$ cat src/rtl/nmea_pkg.sv
// Shared definitions for the NMEA sentence scheduler.
// Provides the framing FSM state type, the ASCII framing characters and a
// hex-digit decoder used for the two checksum characters after '*'.
`timescale 1ns/1ps
package nmea_pkg;

  typedef enum logic [3:0] {
    ST_IDLE, ST_TI, ST_SI, ST_SEP, ST_DATA,
    ST_CK1, ST_CK2, ST_CR, ST_LF, ST_DRAIN
  } state_e;

  localparam logic [7:0] CH_DOLLAR = 8'h24;
  localparam logic [7:0] CH_COMMA  = 8'h2C;
  localparam logic [7:0] CH_STAR   = 8'h2A;
  localparam logic [7:0] CH_CR     = 8'h0D;
  localparam logic [7:0] CH_LF     = 8'h0A;

  typedef struct packed {
    logic       legal;
    logic [3:0] nibble;
  } hex_t;

  // Only '0'-'9' and upper-case 'A'-'F' are legal checksum digits.
  function automatic hex_t hex_decode(input logic [7:0] c);
    hex_t r;
    r.legal  = 1'b1;
    r.nibble = 4'h0;
    if (c >= 8'h30 && c <= 8'h39)      r.nibble = c[3:0];
    else if (c >= 8'h41 && c <= 8'h46) r.nibble = c[3:0] + 4'd9;
    else                               r.legal  = 1'b0;
    return r;
  endfunction

endpackage

$ cat src/rtl/nmea_char_buf.sv
// Payload byte store for one sentence: 2**AW x 8 RAM with synchronous write
// and a registered read port.
// Ports: i_clk clock; i_we/i_waddr/i_wdata write port;
//        i_raddr read address, o_rdata = mem[i_raddr] one cycle later.
`timescale 1ns/1ps
module nmea_char_buf #(
  parameter int AW = 7
) (
  input  logic          i_clk,
  input  logic          i_we,
  input  logic [AW-1:0] i_waddr,
  input  logic [7:0]    i_wdata,
  input  logic [AW-1:0] i_raddr,
  output logic [7:0]    o_rdata
);

  logic [7:0] mem_q [2**AW];

  // NOTE: storage and its read register carry no reset so the array maps to
  // RAM; the scheduler never presents a byte it has not written first.
  always_ff @(posedge i_clk) begin
    if (i_we) mem_q[i_waddr] <= i_wdata;
    o_rdata <= mem_q[i_raddr];
  end

endmodule

$ cat src/rtl/nmea_sentence_scheduler.sv
// Framing and commit controller for NMEA sentences "$TTSSS,payload*HH\r\n".
// Buffers the payload, checks XOR checksum and CR/LF, and only then streams
// the payload out as a ready/valid byte stream tagged with field index.
// Ports: i_clk, i_rst (async, active-low); i_char/i_char_valid input chars;
//        i_filter_en/i_filter_si sentence-ID filter; i_ready downstream accept;
//        o_valid/o_data/o_last/o_field_idx payload stream; o_talker_id and
//        o_sentence_id of the delivered sentence; o_sentence_ok commit pulse;
//        o_drop_cnt saturating drop count; o_busy = FSM not IDLE.
`timescale 1ns/1ps
module nmea_sentence_scheduler
  import nmea_pkg::*;
#(
  parameter int AW = 7
) (
  input  logic        i_clk,
  input  logic        i_rst,
  input  logic [7:0]  i_char,
  input  logic        i_char_valid,
  input  logic        i_filter_en,
  input  logic [23:0] i_filter_si,
  input  logic        i_ready,
  output logic        o_valid,
  output logic [7:0]  o_data,
  output logic        o_last,
  output logic [7:0]  o_field_idx,
  output logic [15:0] o_talker_id,
  output logic [23:0] o_sentence_id,
  output logic        o_sentence_ok,
  output logic [7:0]  o_drop_cnt,
  output logic        o_busy
);

  localparam logic [AW:0] PTR_ONE = {{AW{1'b0}}, 1'b1};
  localparam logic [AW:0] FULL    = {1'b1, {AW{1'b0}}};

  state_e      state_q, state_d;
  logic [1:0]  cnt_q;
  logic [7:0]  csum_q;
  logic [3:0]  ck_hi_q;
  logic        ck_ok_q;
  logic [15:0] talker_q, tid_q;
  logic [23:0] si_q, sid_q;
  logic [AW:0] wr_ptr_q, rd_ptr_q, rd_ptr_d;
  logic [7:0]  field_q, drop_q;
  logic        ok_q;
  logic [7:0]  rdata;

  logic start, drop, fail, commit, buf_we, csum_en;
  logic cap_ti, cap_si, ck1_ld, ck2_ld;
  logic is_dollar, in_frame, xfer, last;
  logic [23:0] si_full;
  hex_t hexd;

  always_comb begin
    hexd      = hex_decode(i_char);
    is_dollar = (i_char == CH_DOLLAR);
    in_frame  = (state_q != ST_IDLE) && (state_q != ST_DRAIN);
    si_full   = {si_q[15:0], i_char};
    xfer      = o_valid && i_ready;
    last      = ((rd_ptr_q + PTR_ONE) == wr_ptr_q);
  end

  // State register.
  // NOTE: state and datapath registers use non-blocking assignments so every
  // flop samples pre-edge values regardless of process ordering.
  always_ff @(posedge i_clk or negedge i_rst) begin
    if (!i_rst) state_q <= ST_IDLE;
    else        state_q <= state_d;
  end

  // Next-state and control strobes.
  // NOTE: every signal gets a default before the case so no path leaves it
  // unassigned, which would otherwise infer a latch.
  always_comb begin
    state_d = state_q;
    start = 1'b0; drop = 1'b0; fail = 1'b0; commit = 1'b0;
    buf_we = 1'b0; csum_en = 1'b0; cap_ti = 1'b0; cap_si = 1'b0;
    ck1_ld = 1'b0; ck2_ld = 1'b0;
    if (in_frame && i_char_valid && is_dollar) begin
      // A new '$' abandons the partial sentence and restarts framing.
      drop = 1'b1; start = 1'b1; state_d = ST_TI;
    end else begin
      case (state_q)
        ST_IDLE: if (i_char_valid && is_dollar) begin
          start = 1'b1; state_d = ST_TI;
        end
        ST_TI: if (i_char_valid) begin
          cap_ti = 1'b1; csum_en = 1'b1;
          if (cnt_q == 2'd1) state_d = ST_SI;
        end
        ST_SI: if (i_char_valid) begin
          cap_si = 1'b1; csum_en = 1'b1;
          if (cnt_q == 2'd2)
            state_d = (i_filter_en && si_full != i_filter_si) ? ST_IDLE : ST_SEP;
        end
        ST_SEP: if (i_char_valid) begin
          if (i_char == CH_COMMA) begin
            csum_en = 1'b1; state_d = ST_DATA;
          end else if (i_char == CH_STAR) state_d = ST_CK1;
          else fail = 1'b1;
        end
        ST_DATA: if (i_char_valid) begin
          if (i_char == CH_STAR)     state_d = ST_CK1;
          else if (wr_ptr_q == FULL) fail = 1'b1;  // overflow
          else begin
            csum_en = 1'b1; buf_we = 1'b1;
          end
        end
        ST_CK1: if (i_char_valid) begin
          if (hexd.legal) begin ck1_ld = 1'b1; state_d = ST_CK2; end
          else fail = 1'b1;
        end
        ST_CK2: if (i_char_valid) begin
          if (hexd.legal) begin ck2_ld = 1'b1; state_d = ST_CR; end
          else fail = 1'b1;
        end
        ST_CR: if (i_char_valid) begin
          if (i_char == CH_CR) state_d = ST_LF;
          else fail = 1'b1;
        end
        ST_LF: if (i_char_valid) begin
          if (i_char == CH_LF && ck_ok_q) begin
            commit  = 1'b1;
            state_d = (wr_ptr_q != '0) ? ST_DRAIN : ST_IDLE;
          end else fail = 1'b1;
        end
        ST_DRAIN: begin
          if (i_char_valid && is_dollar) drop = 1'b1;
          if (xfer && last) state_d = ST_IDLE;
        end
        default: state_d = ST_IDLE;
      endcase
    end
    if (fail) begin
      drop = 1'b1; state_d = ST_IDLE;
    end
  end

  // Outputs: the RAM read register holds the presented byte; gating by
  // o_valid keeps the stream outputs at zero outside DRAIN.
  always_comb begin
    o_valid       = (state_q == ST_DRAIN);
    o_busy        = (state_q != ST_IDLE);
    o_data        = o_valid ? rdata : 8'h00;
    o_last        = o_valid && last;
    o_field_idx   = o_valid ? field_q : 8'h00;
    o_talker_id   = tid_q;
    o_sentence_id = sid_q;
    o_sentence_ok = ok_q;
    o_drop_cnt    = drop_q;
  end

  // The RAM is addressed with the next read pointer so its registered output
  // always equals mem[rd_ptr_q] and stays put while the stream is stalled.
  always_comb begin
    rd_ptr_d = '0;
    if (state_q == ST_DRAIN && !(xfer && last))
      rd_ptr_d = xfer ? (rd_ptr_q + PTR_ONE) : rd_ptr_q;
  end

  always_ff @(posedge i_clk or negedge i_rst) begin
    if (!i_rst) begin
      cnt_q <= '0; csum_q <= '0; ck_hi_q <= '0; ck_ok_q <= 1'b0;
      talker_q <= '0; si_q <= '0; tid_q <= '0; sid_q <= '0;
      wr_ptr_q <= '0; rd_ptr_q <= '0; field_q <= '0; drop_q <= '0;
      ok_q <= 1'b0;
    end else begin
      rd_ptr_q <= rd_ptr_d;
      ok_q     <= commit;
      if (start)        cnt_q <= 2'd0;
      else if (cap_ti)  cnt_q <= cnt_q[0] ? 2'd0 : 2'd1;
      else if (cap_si)  cnt_q <= cnt_q + 2'd1;
      if (start)        csum_q <= 8'h00;
      else if (csum_en) csum_q <= csum_q ^ i_char;
      if (cap_ti) talker_q <= {talker_q[7:0], i_char};
      if (cap_si) si_q     <= si_full;
      if (ck1_ld) ck_hi_q  <= hexd.nibble;
      if (ck2_ld) ck_ok_q  <= ({ck_hi_q, hexd.nibble} == csum_q);
      if (start || fail) wr_ptr_q <= '0;
      else if (buf_we)   wr_ptr_q <= wr_ptr_q + PTR_ONE;
      if (commit) begin
        tid_q <= talker_q; sid_q <= si_q; field_q <= 8'd1;
      end else if (xfer && rdata == CH_COMMA) begin
        field_q <= field_q + 8'd1;
      end
      if (drop && drop_q != 8'hFF) drop_q <= drop_q + 8'd1;
    end
  end

  nmea_char_buf #(.AW(AW)) u_buf (
    .i_clk   (i_clk),
    .i_we    (buf_we),
    .i_waddr (wr_ptr_q[AW-1:0]),
    .i_wdata (i_char),
    .i_raddr (rd_ptr_d[AW-1:0]),
    .o_rdata (rdata)
  );

endmodule

$ cat config.mk
export PLATFORM = asap7
export DESIGN_NAME = nmea_sentence_scheduler
export DESIGN_NICKNAME = d
export VERILOG_FILES = /design/src/rtl/nmea_pkg.sv /design/src/rtl/nmea_char_buf.sv /design/src/rtl/nmea_sentence_scheduler.sv
export SDC_FILE = /design/constraint.sdc
export NUM_CORES = 2
export LEC_CHECK = 0
export BUFFER_PORTS_ARGS = -buffer_cell BUFx4_ASAP7_75t_R
export CAP_MARGIN = 20
export CORE_UTILIZATION = 35
export CORNER = BC
export CTS_CLUSTER_SIZE = 24
export DETAILED_ROUTE_END_ITERATION = 8
export PLACE_DENSITY_LB_ADDON = 0.12
export SYNTH_ARGS = -nofsm -noshare
export SYNTH_HDL_FRONTEND = slang
export SYNTH_SLANG_ARGS = --single-unit
export TNS_END_PERCENT = 20
$ cat constraint.sdc
# times in ps, capacitances in fF
create_clock -name i_clk -period 515 [get_ports i_clk]
set_input_delay 103 -clock i_clk [delete_from_list [all_inputs] [get_ports i_clk]]
set_output_delay 103 -clock i_clk [all_outputs]
set_load 2 [all_outputs]
==> flow_metrics.tcl <==
set metrics [dict create \
    clock_sinks 1164 \
    drt-pass1-iter-count 5 \
    use_m2_pct 27.9 \
    yosys.area_share.adder_pct 0 \
    grt_setup_unrepaired "false" \
    worst_ep_arrival_time_ps 580 \
    worstPathMaxFanout 53 \
    endpoint "u_buf.o_rdata[5]" \
    route.m3.wl_um 11500 \
    numCtsBuffers 68 \
    reg2reg_setup_slack_ps 5 \
    ys_types 47 \
    cts-htree-levels 3 \
    setup_tns_ps 0 \
    antenna_violating_nets_left 0 \
    ys_ff_latch 1164 \
    synth_seq_area_share_pct 42.8 \
    hold_viol 0 \
    timing.final.crit_share_pct 99.0 \
    wl_per_cell_um 3.80 \
    largest_net_degree_at_the_start_of_global_routing 86 \
    leakagePower_nw 599 \
    layout.nets 5972 \
    drt_wl_total_um 24400 \
    tritoncts "done" \
    worst_setup_path_start_kind "flip-flop" \
    cts.hold.buffers_added 0 \
    max_cap_viol_count 0 \
    root_buffer "BUFx16f" \
    io_buffer_count 104 \
    cp_data_required_time_ps 585 \
    yosysTopAreaCellShare_pct 36.7 \
    post_detailed_placement_cell_area_um2 821 \
    max_clock_freq_mhz 1960 \
    dieWidth_um 50.4 \
    top_level_ports 105 \
    area_growth_syn_to_layout_pct 4.82 \
    violations_in_the_final_reports "slew limit" \
    postLayoutCellArea_um2 859 \
    worst_setup_ep_type "flip-flop" \
    gr-usage-all-layers_pct 11.1 \
    outcome "finished, violations left" \
    worstRegToRegCells 12 \
    post_synth.cell_area_avg_um2 0.135 \
    setup.worst_path.class "flip-flop to flip-flop" \
    globalRoute.totalOverflow 0 \
    setup.worst_path.start "rd_ptr_q[2]" \
    detail_route.drc_violations 0 \
    vias 57700 \
    synth_comb_area_leader "compound AO/OA/AOI/OAI gates" \
    vdd.ir_drop.worst_uv 5300 \
    grt.m4_usage_pct 2.88 \
    synth_compound_area_share_pct 28.4 \
    synth_area_leader_cell "DFFHQNx1" \
    hpwlAfterDp_um 15500 \
    num_rows 178 \
    groute.layer.m3.usage_pct 21.9 \
    synth_xor_xnor_area_share_pct 1.15 \
    hp-class "input port to async pin" \
    routabilityCongestion 0.591 \
    die_height_um 50.4 \
    grt_pass1_wl_um 33800 \
    detail_route.vias_per_cell 8.97 \
    yosys_warnings 1 \
    worst_skew_pair.late_latency_ps 82 \
    syn_inst 6075 \
    timing.clock.skew_ps 8.74 \
    finish.utilization_pct 37.0 \
    antenna_cells 0 \
    grt-busiest-layer "M2" \
    synth.top_cells.by_area "DFFHQNx1, OA21x2, NAND2x1" \
    final_max_slew_viol_count 22 \
    core-area_um2 2320 \
    timing_worst_slew_pin_value_ps 326 \
    cts.reportedPaths.clkPinSlew_ps 15 \
    ys.flop_type "DFFHQNx1" \
    m4_length_um 2110 \
    setup_viol_count_final 0 \
    grt_pass1_vias 47900 \
    clock_period_minus_final_worst_setup_slack_ps 510 \
    clockBufferDepth 3 \
    drt-m2-wl_um 10500 \
    synth_simple_gate_area_share_pct 21.5 \
    dieArea_um2 2540 \
    slew_headroom_pct -1.88 \
    worstReg2RegStart "rd_ptr_q[2]" \
    critical_register_to_register_path_endpoint "u_buf.o_rdata[5]" \
    async_flop_share_pct 11.3 \
    power.density_cell_area_nw_per_um2 9530 \
    first_iter_violations 1288 \
    layout-drive-gt1-share_pct 30.7 \
    syn-cell-area_um2 820 \
    initial_cell_density_of_the_core_pct 35.3 \
]
[worst max-delay path, cell delays in order (launching register included)]
cell and delay [ps]:
DFFASRHQNx1 58, OR5x1 55, OR2x2 22, AO21x1 19, AND3x1 44, AND2x6 48
OR3x1 29, BUFx6f 17, OA211x2 57, AOI211x1 19, OA21x2 26, AO211x2 18
AO21x1 14
[stage by stage]
step	std cells	setup WS [ps]	total power, mW	hold WS (ps)
6_report	6435	5.12	8.19	29.0
4_1_cts	6432	26.8	8.22	18.9
3_3_place_gp	6307	25.9	4.89	36.5
5_1_grt	6435	5.37	8.37	25.2
2_1_floorplan	6206	91.3	4.61	35.2
3_5_place_dp	6308	24.3	4.90	36.7
[synth_stat cells (4+ instances only)]
cell and instances:
AND2x2 309, AND3x1 184, AND4x1 29, AND5x1 4, AO21x1 650, AO221x1 158
AO22x1 15, AO32x1 71, AOI211x1 80, AOI21x1 71, AOI221x1 16, AOI22x1 4
BUFx2 564, BUFx3 28, DFFASRHQNx1 132, DFFHQNx1 1032, INVx1 124, NAND2x1 734
NOR2x1 496, OA211x2 155, OA21x2 823, OA22x2 15, OA31x2 21, OA33x2 7
OAI21x1 33, OAI22x1 5, OR2x2 46, OR3x1 124, OR4x1 47, OR5x1 12
XNOR2x2 44, XOR2x2 15
[layout by cell type (no fill, tap or decap), types with 71 or more instances in the layout]
| master | n |
|---|---|
| OR3x1 | 124 |
| NOR2x1 | 496 |
| AND3x1 | 183 |
| OA21x2 | 823 |
| BUFx4 | 105 |
| BUFx3 | 109 |
| NAND2x1 | 731 |
| INVx1 | 121 |
| AOI21x1 | 71 |
| AOI211x1 | 80 |
| DFFASRHQNx1 | 132 |
| AO32x1 | 71 |
| AO221x1 | 158 |
| TIEHIx1 | 132 |
| AO21x1 | 649 |
| AND2x2 | 309 |
| OA211x2 | 155 |
| DFFHQNx1 | 1032 |
[repair_timing]
item,in CTS,in global routing
setup buffers,0,2
setup endpoints to repair,0,7
hold endpoints to repair,0,0
resized for setup,0,1
[worst min path at each step]
stage,from,endpoint,cells past startpoint
global route,i_rst,field_q[7],1
CTS,i_rst,field_q[7],1
detailed placement,u_buf.mem_q[51][7],u_buf.mem_q[51][7],1
finish,i_rst,field_q[7],1
floorplan,u_buf.mem_q[51][7],u_buf.mem_q[51][7],1
global placement,u_buf.mem_q[51][7],u_buf.mem_q[51][7],1
[cells by family (layout without fill, tap and decap cells)]
| kind of cell | count (synthesis) | count (layout) |
|---|---|---|
| other | 1 | 132 |
| DFF | 1164 | 1164 |
| buffers and inverters | 721 | 504 |
| and+or+nand+nor | 1994 | 1994 |
| AOI/OAI and AO/OA | 2136 | 2136 |
| xor gates and xnor gates | 59 | 59 |
[area by class of cell]
cell class	count	area [um2]
multi-input combinational	4189	419
fill	10700	1460
clock inverter	14	2.11
tie	132	5.77
inverter	126	5.63
clock buffer	110	35.9
timing repair buffer	254	26.5
tap	446	13.0
sequential	1164	351
[metal layers]
layer | vias up | part of all wire [%]
M7 | - | 0
M6 | 0 | 0.012
M5 | 4 | 1.3
M4 | 244 | 8.6
M3 | 3062 | 47
M2 | 33800 | 43
M1 | 20600 | -
[report_power, final]
part	total [mW]	leakage (nW)	switching, mW	internal (mW)
Sequential	3.64	142	0.151	3.49
Clock	3.40	37.7	1.33	2.07
Combinational	1.15	419	0.716	0.432
[flip-flops by register name (all words and copies together), names as in the netlist]
name           flops
csum_q             8
talker_q          16
o_sentence_ok      1
o_drop_cnt         8
state_q            4
o_talker_id       16
field_q            8
ck_ok_q            1
u_buf.o_rdata      8
rd_ptr_q           8
u_buf.mem_q     1024
ck_hi_q            4
si_q              24
o_sentence_id     24
wr_ptr_q           8
cnt_q              2
No activity file was read; power rests on OpenSTA's default activity.
